===== src/rtl/clk_div_prog.sv =====
// rtl/clk_div_prog.sv - runtime-programmable integer clock divider (N >= 2) with tick strobe
// Optional 50% duty for odd ratios: define CLK_DIV_ODD_DUTY50_EN.
module clk_div_prog #(
  parameter int CNT_W       = 16,
  parameter int DIV_DEFAULT = 4
) (
  input  logic             clk,
  input  logic             rst_n,
  input  logic             en,
  input  logic [CNT_W-1:0] div_val,
  input  logic             div_load,
  output logic             clk_out,
  output logic             tick,
  output logic             pending,
  output logic             cfg_err
);

  typedef enum logic {
    IDLE = 1'b0,
    RUN  = 1'b1
  } state_e;

  state_e           state_q, state_d;
  logic [CNT_W-1:0] cnt_q, cnt_d;
  logic [CNT_W-1:0] ratio_q, ratio_d;
  logic [CNT_W-1:0] pend_val_q, pend_val_d;
  logic             pend_q, pend_d;
  logic             clk_q, clk_d;
  logic             tick_q, tick_d;
  logic             err_q, err_d;

  logic             load_bad;
  logic [CNT_W-1:0] load_val;
  logic [CNT_W-1:0] last_cnt;
  logic [CNT_W-1:0] high_len;
  logic             wrap;

  assign load_bad = div_val < CNT_W'(2);
  assign load_val = load_bad ? CNT_W'(2) : div_val;
  assign last_cnt = ratio_q - CNT_W'(1);
  assign wrap     = (cnt_q == last_cnt);

`ifdef CLK_DIV_ODD_DUTY50_EN
  // Posedge term covers floor(N/2) cycles; the negedge flop adds the half cycle for odd N.
  assign high_len = ratio_q >> 1;
`else
  // ceil(N/2) built without forming N+1, so N = 2^CNT_W-1 cannot overflow.
  assign high_len = (ratio_q >> 1) + {{(CNT_W-1){1'b0}}, ratio_q[0]};
`endif

  always_comb begin
    state_d    = en ? RUN : IDLE;
    cnt_d      = cnt_q;
    ratio_d    = ratio_q;
    pend_val_d = pend_val_q;
    pend_d     = pend_q;
    clk_d      = 1'b0;
    tick_d     = 1'b0;
    err_d      = div_load ? load_bad : err_q;

    if (state_d == RUN) begin
      clk_d  = (cnt_q < high_len);
      tick_d = (cnt_q == '0);
      cnt_d  = wrap ? '0 : cnt_q + CNT_W'(1);
      if (wrap) begin
        if (div_load) begin
          ratio_d = load_val;
          pend_d  = 1'b0;
        end else if (pend_q) begin
          ratio_d = pend_val_q;
          pend_d  = 1'b0;
        end
      end else if (div_load) begin
        pend_val_d = load_val;
        pend_d     = 1'b1;
      end
    end else begin
      cnt_d = '0;
      // Dropping en ends the period, so a waiting ratio takes effect here.
      if (state_q == RUN && pend_q) begin
        ratio_d = pend_val_q;
        pend_d  = 1'b0;
      end
      if (div_load) begin
        ratio_d = load_val;
        pend_d  = 1'b0;
      end
    end
  end

  always_ff @(posedge clk or negedge rst_n) begin
    if (!rst_n) begin
      state_q    <= IDLE;
      cnt_q      <= '0;
      ratio_q    <= CNT_W'(DIV_DEFAULT);
      pend_val_q <= '0;
      pend_q     <= 1'b0;
      clk_q      <= 1'b0;
      tick_q     <= 1'b0;
      err_q      <= 1'b0;
    end else begin
      state_q    <= state_d;
      cnt_q      <= cnt_d;
      ratio_q    <= ratio_d;
      pend_val_q <= pend_val_d;
      pend_q     <= pend_d;
      clk_q      <= clk_d;
      tick_q     <= tick_d;
      err_q      <= err_d;
    end
  end

`ifdef CLK_DIV_ODD_DUTY50_EN
  logic odd_q;
  logic neg_q;

  always_ff @(posedge clk or negedge rst_n) begin
    if (!rst_n) begin
      odd_q <= 1'b0;
    end else begin
      odd_q <= (state_d == RUN) & ratio_q[0];
    end
  end

  always_ff @(negedge clk or negedge rst_n) begin
    if (!rst_n) begin
      neg_q <= 1'b0;
    end else begin
      neg_q <= (state_q == RUN) ? (clk_q & odd_q) : 1'b0;
    end
  end

  assign clk_out = clk_q | neg_q;
`else
  assign clk_out = clk_q;
`endif

  assign tick    = tick_q;
  assign pending = pend_q;
  assign cfg_err = err_q;

endmodule

===== config.mk =====
export PLATFORM = asap7
export DESIGN_NAME = clk_div_prog
export DESIGN_NICKNAME = d
export VERILOG_FILES = /design/src/rtl/clk_div_prog.sv
export SDC_FILE = /design/constraint.sdc
export NUM_CORES = 1
export LEC_CHECK = 0
export ABC_AREA = 1
export BUFFER_PORTS_ARGS = -buffer_cell BUFx2_ASAP7_75t_R
export CORE_AREA = 1.5 1.5 14.1 14.3
export CORNER = WC
export CTS_CLUSTER_DIAMETER = 25
export CTS_CLUSTER_SIZE = 40
export DETAILED_ROUTE_END_ITERATION = 8
export DIE_AREA = 0 0 15.6 15.8
export SETUP_SLACK_MARGIN = 2.0
export SYNTH_ARGS = -nofsm -noshare
export SYNTH_HDL_FRONTEND = slang
export SYNTH_SLANG_ARGS = --single-unit

===== constraint.sdc =====
# times in ps, capacitances in fF
create_clock -name clk -period 670 [get_ports clk]
set_clock_uncertainty 20 [all_clocks]
set_input_delay 67 -clock clk [delete_from_list [all_inputs] [get_ports clk]]
set_output_delay 67 -clock clk [all_outputs]
set_load 0.5 [all_outputs]

==> impl_metrics.tcl, run 1 <==
set metrics [dict create \
    min_path_cells 4 \
    cts_tree "done" \
    antenna_left 0 \
    routed_wl_mm 1.232 \
    core.rowCount 46 \
    busiest_layer "M2" \
    r2r_cells 12 \
    synthTopCellsByCount "INVx1, OAI21x1, DFFASRHQNx1" \
    end_kind "flop" \
    initial_core_util_pct 46.43 \
    slew_viol_final 0 \
    first_iter_violations 62 \
    dr.pass1.iters 3 \
    ios 24 \
    synth.most_common_cell "INVx1" \
    grt_pass1_wl_mm 2.071 \
    netlist_area_um2 72.55 \
    r2r-start "ratio_q[0]$_DFFE_PN0P_" \
    chipWidth_um 15.60 \
    h-tree-depth 2 \
    outcome "finished clean" \
    hold_end "pending$_DFFE_PN0P_" \
    cts.sinks 53 \
    ys_async_sr_fraction_pct 100.0 \
    ys_seq_elements 53 \
    fin_nets 644 \
    r2r_setup_slack_ps 33 \
    final_util_pct 51.37 \
    drv_cap 0 \
    worstReg2RegEnd "pend_val_q[4]$_DFFE_PN0P_" \
    setup_violations 0 \
    coreArea_um2 156.3 \
    max_slew_margin_pct 23.24 \
    seq_area_um2 20.09 \
    multi_input_area_um2 46.06 \
    placed_cells 687 \
    cts_root_buffer "BUFx4" \
    syn_area_per_cell_um2 0.1369 \
    vias 4440 \
    gr-usage-m2_pct 15.02 \
    grt_overflow 0 \
    tns_ps 0 \
    syn_inst 530 \
    gp_congestion 0.5317 \
    synth_top_area_share_pct 27.69 \
    worstPathMaxFanout 17 \
    vdd_drop_max_uv 1099 \
    drc 0 \
    stdcell_count 717 \
    worst_slew_pin_slew_ps 245.6 \
    clk_latency_ps 89 \
    via_per_inst 6.192 \
    finalCriticalPeriod_ps 636.5 \
    cts_buffer_depth 2 \
    finalHoldViolCount 0 \
    critPathKind "reg2reg" \
    ys.flop_type "DFFASRHQNx1" \
    synth_area_leaders "DFFASRHQNx1, OAI21x1, XOR2x2" \
    cts.clk_slew.worst_paths_ps 47 \
    die-area_um2 246.5 \
    n_antenna_cell 0 \
    synth.yosys.seq_area_share_pct 27.69 \
    yosysUniqueCellTypes 34 \
    grt_max_degree 48 \
    leakagePower_uw 0.7124 \
    die_height_um 15.80 \
    yosys.area.top_type "DFFASRHQNx1" \
    power.density_nw_per_um2 2720 \
    power.total_uw 218.3 \
    startpoint_type "flop" \
    rsz0062_at_grt "no" \
    final.period_utilization_pct 95.00 \
    synth_warnings 1 \
    drive_gt1_share_pct 29.60 \
    hold_class "in2reg" \
    wl_per_cell_um 1.718 \
    nFillCells 842 \
    clock.fmax_ghz 1.571 \
    dp_hpwl_um 970.6 \
    io_buffers 23 \
    grt_usage_pct 6.515 \
    crit_arrival_ps 679 \
    grt_util_m4_pct 1.679 \
    grt_pass1_vias 4219 \
    cts_inserted_buffers 5 \
    grt_use_m3_pct 13.57 \
    hold_start "div_load" \
    worstPathRequired_ps 713 \
    area_growth_syn_to_layout_pct 10.65 \
]
[final cells by class]
type                       instances  share of cell area (%)
clock inverter                     2                  0.2179
inverter                          75                   4.141
multi-input combinational        371                   57.37
tap                               92                   3.342
timing repair buffer              65                   6.284
clock buffer                       6                  0.7265
sequential                        53                   25.03
tie                               53                   2.888
[metrics by stage]
stage	area (um2)	hold slack, ps	setup slack [ps]
final	80.28	6.148	33.50
after global routing	80.28	2.214	3.175
after CTS	80.10	4.115	24.72
after detailed placement	77.89	70.30	25.96
after global placement	77.89	70.85	36.59
after floorplan	74.82	4.158	53.84
[worst max-delay path by stage]
stage,depth (start not counted),slack (ps),endpoint,from
floorplan,12,54,pend_val_q[12]$_DFFE_PN0P_,ratio_q[0]$_DFFE_PN0P_
global placement,12,37,ratio_q[4]$_DFFE_PN0P_,ratio_q[0]$_DFFE_PN0P_
detailed placement,12,26,pend_val_q[7]$_DFFE_PN0P_,ratio_q[0]$_DFFE_PN0P_
CTS,12,25,pend_val_q[9]$_DFFE_PN0P_,ratio_q[0]$_DFFE_PN0P_
global route,12,3,pend_val_q[7]$_DFFE_PN0P_,ratio_q[0]$_DFFE_PN0P_
finish,12,33,pend_val_q[4]$_DFFE_PN0P_,ratio_q[0]$_DFFE_PN0P_
[registers in the layout, summed over array words and instances (netlist names)]
signal,cells
state_q,1
clk_out,1
pending,1
ratio_q,16
pend_val_q,16
cnt_q,16
cfg_err,1
tick,1
[power by group]
| part | total (uW) | internal, uW | switching [uW] | leakage [uW] |
|---|---|---|---|---|
| Combinational | 112 | 47.5 | 64.0 | 0.587 |
| Clock | 38.1 | 13.0 | 25.1 | 0.0120 |
| Sequential | 68.1 | 61.6 | 6.45 | 0.114 |
| Total | 218 | 122 | 95.6 | 0.712 |
[kinds of logic (layout without fill, tap and decap cells)]
| kind of cell | Yosys count | after routing | share of synthesized area [%] |
|---|---|---|---|
| flip-flops | 53 | 53 | 27.69 |
| other | 1 | 53 | 0.06029 |
| AO/OA/AOI/OAI | 104 | 104 | 16.08 |
| AND/OR/NAND/NOR | 226 | 226 | 38.26 |
| buffers and inverters | 105 | 148 | 8.762 |
| XOR/XNOR | 41 | 41 | 9.144 |
[critical path, stage by stage (launching register included)]
cell         delay (ps)
DFFASRHQNx1         124
NAND2x2              56
NOR2x2               50
NAND2x2              37
NOR2x2               35
XOR2x2               58
OAI21x1              19
NOR3x1               23
NAND2x1              17
OAI21x1              22
BUFx5                75
OAI21x1              37
NAND2x2              26
[metal layers]
layer  part of all wire [%]  vias to the layer above  wire length [um]
M7                        0                        -                 0
M6                        0                        0                 0
M5                      1.3                        0                16
M4                      4.9                       11                60
M3                       52                      116               643
M2                       41                     2512               511
M1                        -                     1801                 -
[repair_timing]
| item | 4_1_cts | 5_1_grt |
|---|---|---|
| endpoints found under the hold margin | 34 | 0 |
| resized for setup | 0 | 1 |
| setup buffers | 0 | 2 |
| setup endpoints to repair | 0 | 30 |
| hold buffers | 20 | 0 |
[placed cells by master (no fill, tap or decap), types with 2 or more instances in the layout]
cell | netlist | layout
INVx2 | 2 | 3
AND3x1 | 20 | 20
BUFx2 | 19 | 59
OA211x2 | 2 | 2
INVx4 | 0 | 2
AO21x1 | 21 | 21
XOR2x2 | 31 | 31
OR4x1 | 3 | 3
NAND3x1 | 29 | 29
XOR2x1 | 4 | 4
NAND2x2 | 33 | 33
TIEHIx1 | 1 | 53
DFFASRHQNx1 | 53 | 53
AND4x1 | 4 | 4
NOR3x1 | 4 | 4
INVx1 | 73 | 72
OA21x2 | 2 | 2
AOI21x1 | 21 | 21
NAND3x2 | 16 | 16
BUFx4 | 0 | 5
XNOR2x2 | 6 | 6
NOR2x2 | 4 | 4
BUFx3 | 5 | 3
AND2x2 | 13 | 13
NOR2x1 | 49 | 49
OR3x1 | 4 | 4
BUFx5 | 0 | 2
NAND2x1 | 44 | 44
OAI21x1 | 55 | 55
No activity file was read; power rests on OpenSTA's default activity.
==> inputs of run 2 (changes only) <==
--- a/config.mk
+++ b/config.mk
@@ -7,12 +7,15 @@
 export LEC_CHECK = 0
 export ABC_AREA = 1
 export BUFFER_PORTS_ARGS = -buffer_cell BUFx2_ASAP7_75t_R
-export CORE_AREA = 1.5 1.5 14.1 14.3
+export CELL_PAD_IN_SITES_DETAIL_PLACEMENT = 1
+export CELL_PAD_IN_SITES_GLOBAL_PLACEMENT = 2
+export CORE_AREA = 1.5 1.5 14.6 14.8
 export CORNER = WC
 export CTS_CLUSTER_DIAMETER = 25
 export CTS_CLUSTER_SIZE = 40
 export DETAILED_ROUTE_END_ITERATION = 8
-export DIE_AREA = 0 0 15.6 15.8
+export DIE_AREA = 0 0 16.1 16.3
+export PLACE_DENSITY_LB_ADDON = 0.1
 export SETUP_SLACK_MARGIN = 2.0
 export SYNTH_ARGS = -nofsm -noshare
 export SYNTH_HDL_FRONTEND = slang
==> run 2 against run 1 <==
Effect of this change:
- utilization decreased by 3.6 points
- hold slack better by 9.2 ps
- die area grew 6.5%
- final cell count is 0.98% higher
- register-to-register slack improved by 5 ps
- sequential power is essentially flat
- global-route usage hardly changed
- first-iteration DRC count is 48% higher
==> impl_metrics.tcl, run 2 (synthesized netlist as in run 1, its figures left out) <==
set metrics [dict create \
    ctsResizeCount 0 \
    coreArea_um2 169.4 \
    io_buffers 23 \
    slew_viol_final 0 \
    antenna_left 0 \
    dr.pass1.iters 4 \
    core.rowCount 48 \
    drc 0 \
    reg_top3 "cnt_q x16, pend_val_q x16, ratio_q x16" \
    wl_per_cell_um 1.826 \
    nFillCells 1157 \
    tns_ps 0 \
    power.density_nw_per_um2 2744 \
    area_growth_syn_to_layout_pct 11.56 \
    routed_wl_mm 1.322 \
    first_iter_violations 92 \
    p_sw_share_pct 44.33 \
    vias 4436 \
    die-area_um2 262.4 \
    max_slew_margin_pct 31.86 \
    h-tree-depth 2 \
    finalHoldViolCount 0 \
    dp_hpwl_mm 1.069 \
    fin_ws_ps 38.07 \
    worstPathMaxFanout 20 \
    layout_common_cells "INVx1, BUFx2, OAI21x1, DFFASRHQNx1, TIEHIx1" \
    grt_pass1_wl_mm 2.229 \
    cts_root_buffer "BUFx4" \
    grt_usage_pct 6.544 \
    end_kind "flop" \
    holdWs_ps 15.37 \
    fin_nets 647 \
    final_common_cell "INVx1" \
    internal_power_uw 122.9 \
    n_antenna_cell 0 \
    via_per_inst 6.127 \
    cts_buffer_depth 2 \
    worstPathRequired_ps 715 \
    vdd_drop_max_uv 991.0 \
    cts_tree "done" \
    power_frac_seq_pct 30.7 \
    fin_area_um2 80.93 \
    finalCriticalPeriod_ps 631.9 \
    place_area_um2 78.28 \
    post-place-ws_ps 28.35 \
    clk_latency_ps 91 \
    cts.sinks 53 \
    gp_congestion 0.5310 \
    startpoint_type "flop" \
    combPwrFrac_pct 50.9 \
    ios 24 \
    grt_max_degree 39 \
    power.switching_uw 98.43 \
    grt_overflow 0 \
    clock.fmax_ghz 1.582 \
    die_height_um 16.30 \
    cts_inserted_buffers 5 \
    leakagePower_uw 0.7183 \
    outcome "finished clean" \
    critPathKind "reg2reg" \
    initial_core_util_pct 42.84 \
    drive_gt1_share_pct 29.94 \
    cts.clk_slew.worst_paths_ps 50 \
    final.period_utilization_pct 94.32 \
    hold_class "in2reg" \
    p_clk_share_pct 18.4 \
    drv_cap 0 \
    chipWidth_um 16.10 \
    worst_slew_pin_slew_ps 218.1 \
    rsz0062_at_grt "no" \
    grt_pass1_vias 4481 \
    crit_arrival_ps 677 \
    setup_violations 0 \
]
[run 2: what timing repair did]
| item | 4_1_cts | 5_1_grt |
|---|---|---|
| endpoints found under the hold margin | 51 | 1 |
| setup buffers | 0 | 4 |
| setup endpoints to repair | 0 | 20 |
| hold buffers | 17 | 1 |
[run 2: worst max-delay path, stage by stage (launching register included)]
cell	delay [ps]
DFFASRHQNx1	126
NAND2x2	46
BUFx3	44
NOR2x1	19
XOR2x2	55
XOR2x2	41
NOR2x1	20
NAND3x1	22
NOR2x2	29
INVx2	16
OAI21x1	29
BUFx6f	59
OAI21x1	36
NAND2x2	27
[run 2: power by group through the flow]
stage | Sequential, uW | Clock, uW | Combinational, uW
floorplan | 69.6 | 0 | 99.1
CTS | 68.4 | 41.9 | 113
finish | 68.2 | 40.8 | 113
global placement | 69.9 | 0 | 111
detailed placement | 70.1 | 0 | 112
global route | 68.9 | 44.0 | 120
[run 2: through the flow]
step                      std cells  utilization, %  power, uW
after detailed placement        694           46.22      181.6
after floorplan                 582               -      168.7
final                           724           47.79      222.0
after global routing            724           47.79      233.0
after global placement          694           46.22      180.5
after CTS                       719           47.56      223.3
[run 2: worst paths after layout]
kind | startpoint | endpoint | slack, ps | depth (start not counted)
worst max-delay path | ratio_q[0]$_DFFE_PN0P_ | pend_val_q[4]$_DFFE_PN0P_ | 38 | 13
worst min-delay path | div_val[14] | pend_val_q[14]$_DFFE_PN0P_ | 15 | 4
worst max register to register | ratio_q[0]$_DFFE_PN0P_ | pend_val_q[4]$_DFFE_PN0P_ | 38 | 13
worst min register to register | pending$_DFFE_PN0P_ | pending$_DFFE_PN0P_ | 76 | 1
max in group asynchronous | rst_n | cnt_q[13]$_DFF_PN0_ | 465 | 4
min in group asynchronous | rst_n | clk_out$_DFF_PN0_ | 18 | 3
[run 2: per-layer routing]
metal  track usage, %  routed length (um)
M3              14.15                 702
M7                  0                   0
M6                  0                   0
M2              14.55                 554
M5              1.118                  16
M4              1.683                  49
[run 2: final cells by class]
cell class              instances  area, um2  area share (%)
multi-input cells             371      46.06           56.91
inverters                      75      3.324           4.107
repair buffers                 68      5.307           6.557
well taps                      96      2.799           3.459
tie cells                      53      2.318           2.864
flip-flops and latches         53      20.09           24.82
clock inverters                 3     0.5249          0.6485
clock buffers                   5     0.5103          0.6305
==> inputs of run 3 (changes only) <==
--- a/config.mk
+++ b/config.mk
@@ -5,16 +5,16 @@
 export SDC_FILE = /design/constraint.sdc
 export NUM_CORES = 1
 export LEC_CHECK = 0
-export ABC_AREA = 1
 export BUFFER_PORTS_ARGS = -buffer_cell BUFx2_ASAP7_75t_R
 export CELL_PAD_IN_SITES_DETAIL_PLACEMENT = 1
 export CELL_PAD_IN_SITES_GLOBAL_PLACEMENT = 2
-export CORE_AREA = 1.5 1.5 14.6 14.8
+export CORE_AREA = 1.5 1.5 13.6 13.8
 export CORNER = WC
+export CTS_BUF_LIST = BUFx4_ASAP7_75t_R
 export CTS_CLUSTER_DIAMETER = 25
 export CTS_CLUSTER_SIZE = 40
 export DETAILED_ROUTE_END_ITERATION = 8
-export DIE_AREA = 0 0 16.1 16.3
+export DIE_AREA = 0 0 15.1 15.3
 export PLACE_DENSITY_LB_ADDON = 0.1
 export SETUP_SLACK_MARGIN = 2.0
 export SYNTH_ARGS = -nofsm -noshare
==> run 3 against run 2 <==
Effect of this change:
- sequential share of layout area up 4.1 points
- final cell count down 13%
- die area down 12%
- utilization down 0.35 points
- synthesized cell count down 17%
- non-clock buffer count up 14
- first-iteration DRC count up 67%
- largest cell class unchanged
==> impl_metrics.tcl, run 3 <==
set metrics [dict create \
    outcome "finished clean" \
    worst_slew_pin_slew_ps 239.4 \
    cts_root_buffer "BUFx4" \
    internal_power_uw 116.4 \
    final_common_cell "BUFx2" \
    drc 0 \
    finalCriticalPeriod_ps 650.1 \
    cts_buffer_depth 2 \
    clk_latency_ps 90 \
    path_common_cell "OR5x1" \
    cts_tree "done" \
    startpoint_type "flop" \
    critPathMaxStageDelay_ps 118 \
    area_growth_syn_to_layout_pct 13.82 \
    finalHoldViolCount 0 \
    grt_usage_pct 7.213 \
    n_antenna_cell 0 \
    die_height_um 15.30 \
    wl_per_cell_um 2.116 \
    reg_top3 "cnt_q x16, pend_val_q x16, ratio_q x16" \
    synth_top_area_share_pct 32.95 \
    via_per_inst 7.070 \
    nFillCells 990 \
    gp_congestion 0.5671 \
    clock.fmax_ghz 1.538 \
    syn_inst 438 \
    leakagePower_uw 0.6567 \
    worstPathRequired_ps 707 \
    ys_async_sr_fraction_pct 100.0 \
    grt_pass1_vias 4219 \
    max_slew_margin_pct 25.20 \
    synth_warnings 1 \
    end_kind "flop" \
    seq_area_um2 20.09 \
    setup_violations 0 \
    crit_slowest_cell "DFFASRHQNx1" \
    power.switching_uw 76.42 \
    tns_ps 0 \
    path_cells "BUFx3 -> XOR2x2 -> AND2x2 -> OR5x1 -> OR5x1 -> OR5x1 -> AO21x1 -> BUFx6f -> AOI22x1" \
    power_frac_seq_pct 37.2 \
    cts_inserted_buffers 5 \
    drive_gt1_share_pct 32.77 \
    chipWidth_um 15.10 \
    dr.pass1.iters 4 \
    first_iter_violations 154 \
    crit_arrival_ps 687 \
    ios 24 \
    r2r_setup_slack_ps 20 \
    multi_input_area_um2 35.75 \
    p_clk_share_pct 20.6 \
    path_buf_inv 2 \
    yosys.area.top_type "DFFASRHQNx1" \
    p_sw_share_pct 39.49 \
    synthTopCellsByCount "DFFASRHQNx1, NAND2x1, BUFx2" \
    netlist_area_um2 60.97 \
    synth.yosys.seq_area_share_pct 32.95 \
    core.rowCount 45 \
    combPwrFrac_pct 42.2 \
    antenna_left 0 \
    cts.sinks 53 \
    power.density_nw_per_um2 2788 \
    syn_area_per_cell_um2 0.1392 \
    fin_nets 556 \
    routed_wl_mm 1.327 \
    io_buffers 23 \
    dp_hpwl_mm 1.028 \
    rsz0062_at_grt "no" \
    coreArea_um2 146.3 \
    layout_common_cells "BUFx2, DFFASRHQNx1, TIEHIx1, NAND2x1, AND3x1" \
    worstPathMaxFanout 16 \
    drv_cap 0 \
    synth.most_common_cell "DFFASRHQNx1" \
    grt_overflow 0 \
    synth_area_leaders "DFFASRHQNx1, NAND2x1, OAI21x1" \
    holdWs_ps 7.067 \
    grt_max_degree 35 \
    cts.clk_slew.worst_paths_ps 47 \
    final_util_pct 47.43 \
    yosysUniqueCellTypes 45 \
    grt_pass1_wl_mm 2.140 \
    hold_class "in2reg" \
    final.period_utilization_pct 97.03 \
    ys.flop_type "DFFASRHQNx1" \
    vias 4433 \
    initial_core_util_pct 41.67 \
    fin_ws_ps 19.93 \
    die-area_um2 231.0 \
    critPathTopFamily "simple AND/OR/NAND/NOR gates" \
    ys_seq_elements 53 \
    slew_viol_final 0 \
    critPathKind "reg2reg" \
    vdd_drop_max_uv 888.5 \
    h-tree-depth 2 \
    post-place-ws_ps 18.91 \
    power.total_uw 193.5 \
]
-- run 3: power groups by stage --
stage / clock, uW / sequential [uW] / combinational, uW
after CTS: 41.1 / 72.0 / 81.4
final: 39.9 / 72.0 / 81.6
after global placement: 0 / 73.6 / 79.0
after detailed placement: 0 / 73.8 / 79.9
after floorplan: 0 / 70.9 / 70.7
after global routing: 43.6 / 72.5 / 85.9
-- run 3: worst register-to-register path, stage by stage, from the launching register on --
cell         delay, ps
DFFASRHQNx1        118
BUFx3               50
XOR2x2              43
AND2x2              31
OR5x1               73
OR5x1               67
OR5x1               98
AO21x1              46
BUFx6f              43
AOI22x1             31
-- run 3: logic make-up (layout without fill, tap and decap cells) --
| group | Yosys count | in the layout | synth area share [%] |
|---|---|---|---|
| XOR/XNOR | 33 | 33 | 8.752 |
| other | 1 | 53 | 0.07174 |
| AND/OR/NAND/NOR | 164 | 164 | 25.37 |
| AO/OA/AOI/OAI | 118 | 118 | 24.41 |
| flip-flops | 53 | 53 | 32.95 |
| buffers and inverters | 69 | 116 | 8.441 |
-- run 3: what timing repair did --
action                                  CTS  global route
setup buffers                             0             1
hold endpoints to repair                 22             0
resized for setup                         0             1
hold buffers                             17             0
endpoints found under the setup margin    0             1
-- run 3: cell type report --
class	count	share of cell area, %
inverter	26	1.639
clock buffer	5	0.7353
multi-input combinational	315	51.51
sequential	53	28.95
tie	53	3.340
tap	90	3.782
clock inverter	3	0.7353
timing repair buffer	82	9.307
-- run 3: worst paths after layout --
path                                             from                          to  depth (start not counted)
max reg2reg                    ratio_q[0]$_DFFE_PN0P_      ratio_q[8]$_DFFE_PN0P_                          9
min in group asynchronous                       rst_n         cnt_q[10]$_DFF_PN0_                          2
max                            ratio_q[0]$_DFFE_PN0P_      ratio_q[8]$_DFFE_PN0P_                          9
max in group asynchronous                       rst_n         cfg_err$_DFFE_PN0P_                          3
min                                                en           state_q$_DFF_PN0_                          2
min reg2reg                pend_val_q[15]$_DFFE_PN0P_  pend_val_q[15]$_DFFE_PN0P_                          1
-- run 3: metrics by stage --
| stage | cell area [um2] | instances |
|---|---|---|
| floorplan | 63.25 | 490 |
| global placement | 67.01 | 601 |
| detailed placement | 67.01 | 601 |
| CTS | 69.27 | 626 |
| global route | 69.40 | 627 |
| finish | 69.40 | 627 |
-- run 3: routing by layer --
metal / up-vias / GRT usage [%] / routed length (um)
M1: 1696 / - / -
M2: 2569 / 15.59 / 515
M3: 152 / 16.01 / 717
M4: 16 / 1.772 / 75
M5: 0 / 1.272 / 18
M6: 0 / 0 / 0
M7: - / 0 / 0
